==> src/rtl/seq_det_scheduler.sv <==
// seq_det_scheduler: lets NREQ requesters take turns using one external
// bit-serial sequence detector. A round-robin arbiter picks a winner and
// captures its word. The detector is then cleared for one cycle and the
// word is shifted in MSB-first. The detector's hits are counted and the
// total is returned to the winner with a one-cycle done strobe.

module seq_det_scheduler #(
  parameter int NREQ  = 4,
  parameter int WIDTH = 8,
  parameter int CNT_W = 4,
  parameter int ID_W  = 2
) (
  input  logic                  clk,
  input  logic                  reset,
  input  logic [NREQ-1:0]       req,
  input  logic [NREQ*WIDTH-1:0] word_in,
  output logic [NREQ-1:0]       grant,
  output logic                  busy,
  output logic                  done,
  output logic [ID_W-1:0]       done_id,
  output logic [CNT_W-1:0]      match_count,
  output logic                  det_reset,
  output logic                  det_data_in,
  input  logic                  det_out
);

  typedef enum logic [2:0] {
    S_IDLE,
    S_FLUSH,
    S_SHIFT,
    S_DRAIN,
    S_DONE
  } state_t;

  state_t r_state;
  state_t w_nextState;

  logic [NREQ-1:0]  r_grant;
  logic [WIDTH-1:0] r_shiftReg;
  logic [CNT_W-1:0] r_bitCnt;
  logic [CNT_W-1:0] r_hitCnt;
  logic [ID_W-1:0]  r_rrPtr;
  logic [ID_W-1:0]  r_doneId;
  logic [CNT_W-1:0] r_matchCount;

  logic             w_anyReq;
  logic [ID_W-1:0]  w_winner;
  logic [ID_W:0]    w_sum;
  logic [NREQ-1:0]  w_winnerOneHot;
  logic [WIDTH-1:0] w_winnerWord;
  logic             w_lastBit;
  logic             w_flush;

  // Round-robin search: scan from the slot after the last winner, wrapping
  // modulo NREQ, and take the first requester found.
  always_comb begin
    w_anyReq = 1'b0;
    w_winner = '0;
    w_sum    = '0;
    for (int k = 1; k <= NREQ; k++) begin
      w_sum = {1'b0, r_rrPtr} + (ID_W+1)'(k);
      if (w_sum >= (ID_W+1)'(NREQ)) begin
        w_sum = w_sum - (ID_W+1)'(NREQ);
      end
      if (!w_anyReq && req[w_sum[ID_W-1:0]]) begin
        w_anyReq = 1'b1;
        w_winner = w_sum[ID_W-1:0];
      end
    end
  end

  assign w_winnerOneHot = NREQ'(1) << w_winner;
  assign w_winnerWord   = word_in[int'(w_winner)*WIDTH +: WIDTH];
  assign w_lastBit      = (r_bitCnt == CNT_W'(WIDTH-1));

  // State register; an asynchronous reset abandons any operation in flight.
  always_ff @(posedge clk or posedge reset) begin
    if (reset) begin
      r_state <= S_IDLE;
    end else begin
      r_state <= w_nextState;
    end
  end

  // Next-state logic: FLUSH, DRAIN and DONE each last one cycle, and SHIFT
  // lasts WIDTH cycles.
  always_comb begin
    w_nextState = r_state;
    case (r_state)
      S_IDLE:  if (w_anyReq) w_nextState = S_FLUSH;
      S_FLUSH: w_nextState = S_SHIFT;
      S_SHIFT: if (w_lastBit) w_nextState = S_DRAIN;
      S_DRAIN: w_nextState = S_DONE;
      S_DONE:  w_nextState = S_IDLE;
      default: w_nextState = S_IDLE;
    endcase
  end

  // Decoded outputs: the detector sees data only during SHIFT.
  always_comb begin
    busy        = (r_state != S_IDLE);
    done        = (r_state == S_DONE);
    w_flush     = (r_state == S_FLUSH);
    det_data_in = 1'b0;
    if (r_state == S_SHIFT) begin
      det_data_in = r_shiftReg[WIDTH-1];
    end
  end

  // The detector is also held in reset while this block is in reset.
  assign det_reset   = reset | w_flush;
  assign grant       = r_grant;
  assign done_id     = r_doneId;
  assign match_count = r_matchCount;

  // Datapath. At grant, the word is captured and the pointer advances.
  // During SHIFT, bits are shifted out and hits are counted. det_out lags the
  // driven bit by one cycle, so the first SHIFT cycle is ignored. The hit for
  // the last bit appears during DRAIN.
  always_ff @(posedge clk or posedge reset) begin
    if (reset) begin
      r_grant      <= '0;
      r_shiftReg   <= '0;
      r_bitCnt     <= '0;
      r_hitCnt     <= '0;
      r_rrPtr      <= ID_W'(NREQ-1);
      r_doneId     <= '0;
      r_matchCount <= '0;
    end else begin
      case (r_state)
        S_IDLE: begin
          if (w_anyReq) begin
            r_grant    <= w_winnerOneHot;
            r_shiftReg <= w_winnerWord;
            r_hitCnt   <= '0;
            r_rrPtr    <= w_winner;
          end
        end
        S_FLUSH: begin
          r_bitCnt <= '0;
        end
        S_SHIFT: begin
          r_shiftReg <= {r_shiftReg[WIDTH-2:0], 1'b0};
          r_bitCnt   <= r_bitCnt + CNT_W'(1);
          if ((r_bitCnt != '0) && det_out) begin
            r_hitCnt <= r_hitCnt + CNT_W'(1);
          end
        end
        S_DRAIN: begin
          r_matchCount <= r_hitCnt + CNT_W'(det_out);
          r_doneId     <= r_rrPtr;
        end
        S_DONE: begin
          r_grant <= '0;
        end
        default: begin
        end
      endcase
    end
  end

endmodule

==> config.mk <==
export PLATFORM = ihp-sg13g2
export DESIGN_NAME = seq_det_scheduler
export DESIGN_NICKNAME = d
export VERILOG_FILES = /design/src/rtl/seq_det_scheduler.sv
export SDC_FILE = /design/constraint.sdc
export NUM_CORES = 1
export LEC_CHECK = 0
export BUFFER_PORTS_ARGS = -buffer_cell sg13g2_buf_2
export CORE_UTILIZATION = 38
export CTS_CLUSTER_SIZE = 8
export DETAILED_ROUTE_END_ITERATION = 10
export GPL_TIMING_DRIVEN = 1
export PLACE_DENSITY = 0.57
export SLEW_MARGIN = 20
export SYNTH_ARGS = -nofsm -noshare
export SYNTH_HDL_FRONTEND = slang
export SYNTH_SLANG_ARGS = --single-unit
==> constraint.sdc <==
create_clock -name clk -period 2.9 [get_ports clk]
set_input_delay 0.435 -clock clk [delete_from_list [all_inputs] [get_ports clk]]
set_output_delay 0.435 -clock clk [all_outputs]
set_load 0.005 [all_outputs]
# == Word-level counts from Yosys, hierarchy flattened ==
# Index checks and enable logic that the tools add are counted.
# op_classes
eq_ne,8
bitwise,1
n_shift,2
muxes,32
reduce_logical,18
addsub,11
n_lt_le_gt_ge,8
# ops
cell,n
$shiftx A32 B6 Y8,1
$pmux W4 S2,3
$mux W2,8
$pmux W8 S2,1
$ge A3 B3 Y1 const B,4
$lt A2 B3 Y1 const B,4
$mux W4,3
$pmux W3 S4,1
$mux W1,9
$add A4 B1 Y4 const B,2
$bmux W1 S2,4
$mux W8,1
$reduce_and A2 Y1,4
$sub A2 B1 Y2 const B,4
$add A2 B2 Y3 const B,2
$eq A3 B2 Y1 const B,2
$mux W3,2
$reduce_bool A2 Y1,3
$add A4 B1 Y4,1
$eq A4 B3 Y1 const B,1
$logic_and A1 B1 Y1,4
$ne A2 B2 Y1 const B,2
$reduce_bool A4 Y1,1
$shl A1 B2 Y4 const A,1
10 further kinds,12
# word_totals
elab_cells,88
out_inout_bits,14
reg_bits,31
inputBits,39

# == Logic depth before layout (Yosys ltp) ==
# Gate-level depths: netlist of run 1.
# depth
word_depth,18
depth_mapped,9
mapped_depth_nobuf,6

# == Worst setup path before layout of run 1 ==
# No wires, ideal clock.
# synth_path
kind,input port to output port
startpoint,input port reset
endpoint,output port det_reset
slack_ns,1.425
path_buffers,0
stages,2
required_time_ns,2.465
t_arrival_ns,1.040
cell_sequence,inv_1 > nand2_1
# synth_via
elab_chain_len,1
# synth_rtl
element,line,source
start: declaration,14,"input logic reset,"
$or A1 B1 Y1,111,assign det_reset = reset | w_flush;
end: declaration,22,"output logic det_reset,"
# Every way passes these cells.

# == Final worst setup path of run 1 ==
# layout_path
startpoint,input port req[1]
endpoint,register r_shiftReg[7]
# layout_via
elab_chain_len,15
elab_cells_between_ends,27
classes_between,eq/ne (1); shift (1); mux (18); reduce/logical (7)
# layout_rtl
element,line,source
start: declaration,15,"input logic [NREQ-1:0] req,"
$bmux W1 S2,65,if (!w_anyReq && req[w_sum[ID_W-1:0]]) begin
$mux W1 (not written as such),65,
$mux W1,65,
$logic_not A1 Y1,65,
$logic_and A1 B1 Y1,65,
$mux W1,65,
$logic_not A1 Y1,65,
$logic_and A1 B1 Y1,65,
$mux W1,65,
$logic_not A1 Y1,65,
$logic_and A1 B1 Y1,65,
$mux W2,65,
$shiftx A32 B6 Y8,73,assign w_winnerWord = word_in[int'(w_winner)*WIDTH +: WIDTH];
$mux W8,132,if (w_anyReq) begin
$pmux W8 S2,130,case (r_state)
end signal: assignment,134,r_shiftReg <= w_winnerWord;
end signal: assignment,143,"r_shiftReg <= {r_shiftReg[WIDTH-2:0], 1'b0};"
end: declaration,39,logic [WIDTH-1:0] r_shiftReg;
# Parallel ways exist; a longest one is shown, timed or not. The select of a mux whose other input is x is not followed.
# A chain may end at the register's enable or synchronous reset.

==> results of run 1 <==
metal layers:
layer	global-route usage [%]	vias to the layer above
Metal1	-	905
Metal2	13.2	704
Metal3	9.88	9
Metal4	0	0
Metal5	0	-
cell type report:
class                      count  area [sq um]  share of cell area, %
clock buffer                   9           131                   3.34
clock inverter                 1          5.44                  0.139
inverter                      15          81.6                   2.09
multi-input combinational    160          1610                   41.2
sequential                    31          1520                   38.8
timing repair buffer          65           566                   14.5
registers in the layout (all words and copies together) (netlist names):
name and count:
r_hitCnt 4, match_count 4, r_state 3, r_shiftReg 8, grant 4, r_bitCnt 4
r_rrPtr 2, done_id 2
Yosys cell counts, types with 5 or more instances:
| cell type | number | share of area (%) |
|---|---|---|
| dfrbpq_1 | 31 | 44 |
| nor2_1 | 14 | 2.9 |
| mux2_1 | 9 | 4.7 |
| and2_1 | 6 | 1.6 |
| nand2b_1 | 8 | 2.1 |
| nand3b_1 | 5 | 1.8 |
| inv_1 | 15 | 2.4 |
| o21ai_1 | 37 | 9.7 |
| a221oi_1 | 6 | 2.5 |
| a21oi_1 | 13 | 3.4 |
| nor2b_1 | 5 | 1.3 |
| a22oi_1 | 5 | 1.6 |
| nand2_1 | 27 | 5.7 |
| nand3_1 | 8 | 2.1 |
cell usage in the layout (no fill, tap or decap):
cell type | netlist | routed
xnor2_1 | 2 | 2
o21ai_1 | 37 | 37
nor2_1 | 14 | 14
a22oi_1 | 5 | 5
nand2b_1 | 8 | 8
or3_1 | 1 | 1
buf_2 | 0 | 52
mux2_1 | 9 | 9
nor3_1 | 1 | 1
nor2b_1 | 5 | 5
and3_1 | 1 | 1
a21oi_1 | 13 | 13
buf_4 | 4 | 9
nand3_1 | 8 | 8
nand3b_1 | 5 | 5
mux4_1 | 1 | 1
nand2_1 | 27 | 27
xor2_1 | 3 | 3
a221oi_1 | 6 | 6
buf_1 | 3 | 13
a21o_1 | 4 | 4
inv_1 | 15 | 16
nand2b_2 | 1 | 1
nor4_1 | 2 | 2
dfrbpq_1 | 31 | 31
and2_1 | 6 | 6
or4_1 | 1 | 1
worst max-delay path, cell delays in order:
cell	delay [ns]
buf_2	0.06
nor2b_1	0.13
a21oi_1	0.06
o21ai_1	0.35
buf_1	0.28
mux2_1	0.20
nand3b_1	0.05
nand3_1	0.06
how the worst max path moves through the flow:
stage,endpoint,slack (ns),depth (start not counted)
5_1_grt,r_shiftReg[2],1.23,8
2_1_floorplan,det_reset,1.42,2
6_report,r_shiftReg[7],1.37,8
3_5_place_dp,r_shiftReg[7],1.15,8
3_3_place_gp,r_shiftReg[7],1.18,9
4_1_cts,det_data_in,1.37,4
power breakdown:
| group | switching (mW) | internal, mW |
|---|---|---|
| combinational | 0.354 | 0.282 |
| clock | 0.0987 | 0.114 |
| sequential | 0.0767 | 0.818 |
| total | 0.530 | 1.21 |
logic make-up (layout without fill, tap and decap cells):
logic type | after synthesis | in the layout
xor+xnor | 5 | 5
flops | 31 | 31
buf+inv | 27 | 90
mux | 10 | 10
compound gates | 65 | 65
simple gates | 80 | 80
per-stage QoR:
stage	util [%]	instance area (sq um)
6_report	45.4	3910
5_1_grt	45.4	3910
4_1_cts	45.4	3910
3_5_place_dp	43.8	3780
3_3_place_gp	43.8	3780
2_1_floorplan	-	3450
==> metrics, run 1 <==
status=finished, final reports clean; via count=1618; multiplexer share of the synthesized area=5.83%; effective utilization at floorplan=40.0%; core area=8620 sq um; dpl hpwl=5.42 mm; r2r startpoint=r_rrPtr[1]; Clk Latency, worst-skew pair=0.22 ns; Worst Hold Launch=done_id[0]; IO buf count=52; PostCTS Resize Cnt=0; Slew @ Worst Pin=0.417 ns; Total Routing Usage GR=5.67%; number of I/O pins=53; clk root buf=buf_4; max-slew violation count=0; WL/cell=24.0 um; CTS buffer count=9; VDD IR max=3.65 mV; Filler cells=538; Req. time, crit path=3.00 ns; layout cell share with drive strength beyond 1=22.1%; number of setup buffers added after CTS=0; vias in the first global route=1719; worst setup margin=1.37 ns; H-tree levels=3; DR WL Metal3=3.20 mm; first-pass GRT wire length=10.8 mm; XOR/XNOR Fraction of Synth Area=2.10%; CTS tree=built; Setup Crit Path Kind=in -> reg; CTS sink cnt=31; largest family of logic cells by synthesized area=simple AND/OR/NAND/NOR gates; uppermost layer routed=Metal4; Pre-Repair DR Iteration Count=4; area of the die=17000 sq um; top_reg_cell synth=dfrbpq_1; GRT overflow=0; crit path from=req[1]; initial antenna violation count=0; Hold Path Class=reg -> reg; CP max FO=8; pin count of the biggest net entering global routing=9; Post-Syn Instances=218; Post-Place Cells=271; pwr dens=446 nW/um^2; Routed Metal4 length=52 um; diode count=0; Hold Path Depth=2; Worst R2R Setup Slack=1.43 ns; # hold bufs at CTS=0; final wirelength=6.76 mm; Hold WS=0.281 ns; final setup skew=0.00491 ns; Leak=311 nW; pre-CTS WS=1.15 ns; Tap Count=0; max-cap violations=0; Die Span Y=130 um; Compound-Gate Fraction of Synth Area=18.7%; CP Capture Type=flip-flop; Nets=321; critical path arrival=1.62 ns; Core Rows=24; Synth Cell Area=3450 sq um; DIE WIDTH=130 um; largest buffer count on any clock path=2; register area share after synthesis=44.0%; area grow syn2layout=13.3%; Starting DRT DRC Count=59; startpoint types=primary input; Tcrit/Tclk final=52.6%; Tmin final=1.53 ns; post-route DRC violation count=0; mean area per synthesized cell=15.8 sq um; antenna-violating nets left=0; Hold Vio Cnt, Final=0; Syn. warnings=1; Hold Path End=done_id[0]; fmax=655 MHz; Worst R2R End=r_shiftReg[7]; path depth of the worst reg2reg path=7; count of different cell masters after synthesis=28; Tot Pwr=1.74 mW; max-fanout violation count=0; synthesis-stage register bit count=31; setup tns final=0 ns; unrepaired setup endpoints after global routing=false; routability cong.=0.526; worst relative slew slack=83.4%; Layout Cells excl Fill=281; Metal2 WL=3.50 mm; Simple-Gate Fraction of Synth Area=20.0%; CTS clk-pin slew, worst paths=0.03 ns; Syn Nets=257; Setup violations, final=0; vias per inst=5.76
Note: power is estimated with default switching activity, not from simulation.
==> run 2, diff against run 1 <==
Settings changed: ABC_AREA set to 1.
Clock period 2.9 ns to 1.6 ns, I/O delays scaled along.
==> metrics, run 2 <==
startpoint types=flip-flop; effective utilization at floorplan=39.6%; CP Capture Type=flip-flop; DIE WIDTH=133 um; clk root buf=buf_4; Clk Latency, worst-skew pair=0.22 ns; XOR/XNOR Fraction of Synth Area=1.59%; Req. time, crit path=1.71 ns; fin area=4350 sq um; Pre-Repair DR Iteration Count=4; max-fanout violation count=0; vias per inst=5.29; count leader, synth=nand2_1; via count=1856; Simple-Gate Fraction of Synth Area=37.1%; initial antenna violation count=0; antenna-violating nets left=0; Compound-Gate Fraction of Synth Area=11.7%; setup tns final=0 ns; layout cell share with drive strength beyond 1=27.1%; Synth area leader=dfrbpq_1; Tmin final=1.45 ns; top_reg_cell synth=dfrbpq_1; Setup violations, final=0; GRT overflow=0; fmax=689 MHz; IO buf count=52; max-cap violations=0; CTS sink cnt=31; commonest non-fill, non-tap cell in the layout=nand2_1; CP max FO=7; top post-synthesis cells by area=dfrbpq_1 (42%), nand2_1 (16%), nand3_1 (5.5%), a21oi_1 (4.7%), nor2_1 (3.6%); core area=9210 sq um; register area share after synthesis=41.7%; Starting DRT DRC Count=101; CTS clk-pin slew, worst paths=0.04 ns; multiplexer share of the synthesized area=0%; CTS tree=built; Tcrit/Tclk final=90.7%; final setup skew=0.00582 ns; Layout Cells excl Fill=351; max-slew violation count=0; max reg flops=8; final wirelength=7.39 mm; synthesis-stage register bit count=31; routability cong.=0.566; most used cell, CP=nand2_1; Largest Register=r_shiftReg; # hold bufs at CTS=0; commonest cells after routing, fill and taps aside=nand2_1 (77), buf_2 (55), dfrbpq_1 (30); vias in the first global route=1976; H-tree levels=3; Hold Path Class=in -> reg; Commonest cells post-synth=nand2_1 (78), dfrbpq_1 (31), nand3_1 (22); Tap Count=0; WL/cell=21.0 um; Core Rows=25; diode count=0; critical path arrival=1.56 ns; dpl hpwl=5.95 mm; number of I/O pins=53; Hold Vio Cnt, Final=0; mean area per synthesized cell=13.5 sq um; unrepaired setup endpoints after global routing=false; Post-Syn Instances=271; CP max stage delay=0.23 ns; Nets=391; CTS buffer count=9; Worst Hold Launch=det_out; Syn Nets=310; Die Span Y=133 um; Total Routing Usage GR=6.01%; count of different cell masters after synthesis=25; fin util=47.2%; first-pass GRT wire length=11.7 mm; r2r startpoint=r_rrPtr[0]; largest buffer count on any clock path=2; CP max-delay cell=dfrbpq_2; area of the die=17700 sq um; area post-placement=4140 sq um; pin count of the biggest net entering global routing=9; worst relative slew slack=87.4%; post-route DRC violation count=0; Post-Place Cells=334; CP cell instances=buf_2 > xor2_1 > nand2_2 > nand2_1 > nand2_1 > nand2_2 > a21oi_2 > buf_2 > nand3_1 > nand2_1 > nor2b_1 > nand2_1 > nand2_1 > nand2_1; Setup Crit Path Kind=reg -> reg; area grow syn2layout=19.3%; Syn. warnings=1; Slew @ Worst Pin=0.315 ns; Synth Cell Area=3650 sq um; top cell type's share of synthesized area=41.7%; status=finished, final reports clean; largest family of logic cells by synthesized area=simple AND/OR/NAND/NOR gates; crit path from=r_rrPtr[0]
==> run 2: layout make-up <==
type | instances | area (sq um)
clock inverter | 1 | 5.44
multi-input combinational | 210 | 1850
inverter | 22 | 127
sequential | 31 | 1520
clock buffer | 9 | 131
timing repair buffer | 78 | 720
fill | 593 | 4860
==> run 2: worst max-delay path, delay by kind of cell, from the launching register on <==
kind | cells | cell delay, ns
flip-flops | 1 | 0.23
XOR/XNOR | 1 | 0.15
AND/OR/NAND/NOR | 10 | 0.63
buffers and inverters | 2 | 0.24
AO/OA/AOI/OAI | 1 | 0.09
==> run 2: per-layer routing <==
metal   up-vias  GRT usage, %  routed length (um)
Metal2      784          14.0                3740
Metal5        -             0                   0
Metal1     1056             -                   -
Metal4        0             0                  84
Metal3       16          10.5                3570
==> run 2: cell families after synthesis <==
| kind of cell | count (synthesis) |
|---|---|
| flops | 31 |
| simple gates | 163 |
| buf+inv | 30 |
| xor+xnor | 4 |
| compound gates | 43 |
==> run 2: repair_timing <==
| item | CTS | global route |
|---|---|---|
| setup endpoints to repair | 0 | 8 |
| setup buffers | 0 | 7 |
| endpoints found under the hold margin | 0 | 0 |
| resized for setup | 0 | 4 |
==> run 2: stage by stage <==
step	setup WS, ns	hold slack [ns]
2_1_floorplan	0.342	0.269
3_3_place_gp	0.0913	0.281
3_5_place_dp	0.0437	0.286
4_1_cts	0.0203	0.254
5_1_grt	0.00690	0.251
6_report	0.148	0.266
==> run 2: path summary, 6_finish.rpt <==
path	depth (start not counted)	slack, ns	end
min reg2reg	2	0.29	r_shiftReg[4]
max	14	0.15	r_shiftReg[7]
min	3	0.27	match_count[0]
max reg2reg	14	0.15	r_shiftReg[7]
max in group asynchronous	4	0.92	r_rrPtr[1]
min in group asynchronous	2	0.35	match_count[0]
Power of run 2 is not shown: default switching activity piles up to over one toggle a cycle in this logic, so the estimate is an artifact.
==> run 3, diff against run 2 <==
Settings changed: CORE_UTILIZATION 38 to 40, PLACE_DENSITY 0.57 to 0.59.
==> metrics, run 3 (synthesis results as in run 2) <==
CTS buffer count=9; core area=8620 sq um; Slew @ Worst Pin=0.439 ns; Nets=384; max-slew violation count=0; largest buffer count on any clock path=2; Largest Register=r_shiftReg; Routed Metal4 length=16 um; fin util=49.5%; Total Routing Usage GR=5.98%; status=finished, final reports clean; final setup skew=0.00369 ns; r2r startpoint=r_rrPtr[0]; commonest cells after routing, fill and taps aside=nand2_1 (78), buf_2 (56), dfrbpq_1 (30); Die Span Y=130 um; routability cong.=0.545; area grow syn2layout=17.0%; post-route DRC violation count=0; final wirelength=7.11 mm; Core Rows=24; CP Capture Type=flip-flop; IO buf count=52; Hold Vio Cnt, Final=0; GRT overflow=0; first-pass GRT wire length=11.6 mm; via count=1838; Setup violations, final=0; Hold Path Class=in -> reg; # hold bufs at CTS=0; vias in the first global route=1990; DIE WIDTH=130 um; diode count=0; Setup Crit Path Kind=reg -> reg; vias per inst=5.34; Tcrit/Tclk final=89.3%; max reg flops=8; max-fanout violation count=0; CTS sink cnt=31; initial antenna violation count=0; startpoint types=flip-flop; fmax=700 MHz; Tmin final=1.43 ns; number of I/O pins=53; Worst Hold Launch=det_out; critical path arrival=1.53 ns; effective utilization at floorplan=42.3%; uppermost layer routed=Metal4; commonest non-fill, non-tap cell in the layout=nand2_1; DR WL Metal3=3.18 mm; antenna-violating nets left=0; Pre-Repair DR Iteration Count=4; worst relative slew slack=82.5%; H-tree levels=3; clk root buf=buf_4; area of the die=17000 sq um; Metal2 WL=3.91 mm; dpl hpwl=5.74 mm; layout cell share with drive strength beyond 1=27.0%; max-cap violations=0; CTS tree=built; CP max FO=8; Starting DRT DRC Count=90; Tap Count=0; CTS clk-pin slew, worst paths=0.04 ns; Req. time, crit path=1.71 ns; Clk Latency, worst-skew pair=0.22 ns; crit path from=r_rrPtr[0]; WL/cell=20.7 um; pin count of the biggest net entering global routing=9
## run 3: changes by cell type in the layout (fill, tap and decap cells not counted), sizes merged
cell / change
buf: -7
## run 3: repair_timing
action,CTS,global route
gates resized for setup,0,4
setup buffers,0,3
endpoints found under the setup margin,0,9
## run 3: area by class of cell
| type | count | area, sq um |
|---|---|---|
| Clock inverter | 1 | 5.44 |
| Inverter | 22 | 127 |
| Timing Repair Buffer | 71 | 639 |
| Multi-Input combinational cell | 210 | 1840 |
| Clock buffer | 9 | 131 |
| Fill cell | 540 | 4360 |
| Sequential cell | 31 | 1520 |
## run 3: metrics by stage
stage	setup slack [ns]	setup TNS, ns	hold slack (ns)	area (sq um)	cells
after floorplan	0.342	0	0.269	3650	271
after global routing	-0.00165	-0.00165	0.268	4260	344
after global placement	0.0888	0	0.283	4090	331
final	0.171	0	0.269	4260	344
after detailed placement	0.0230	0	0.283	4090	331
after CTS	0.00956	0	0.267	4230	341
## run 3: worst paths after layout
path,endpoint,slack [ns],cells past startpoint
worst max-delay path,r_shiftReg[0],0.17,15
worst min-delay path,match_count[0],0.27,3
worst max register to register,r_shiftReg[0],0.17,15
worst min register to register,match_count[1],0.29,2
max in group asynchronous,r_rrPtr[0],0.88,4
min in group asynchronous,done_id[1],0.36,2
## run 3: layer usage
| metal | vias to the layer above | global-route usage, % |
|---|---|---|
| Metal3 | 10 | 9.92 |
| Metal4 | 0 | 0 |
| Metal5 | - | 0 |
| Metal1 | 1037 | - |
| Metal2 | 791 | 14.6 |
## run 3: worst max-delay path: stages, from the launching register on
cell and delay (ns):
dfrbpq_2 0.24, buf_2 0.13, xnor2_1 0.10, nand2_1 0.10
nand2_1 0.05, nand2_1 0.06, nand2_2 0.06, nand2_2 0.05
nand2b_2 0.07, buf_4 0.13, nand2_2 0.08, nor2b_1 0.07
a21oi_1 0.05, nand2_1 0.04, nand2_1 0.05, nand2_1 0.03
Power of run 3 is left out for the same reason.
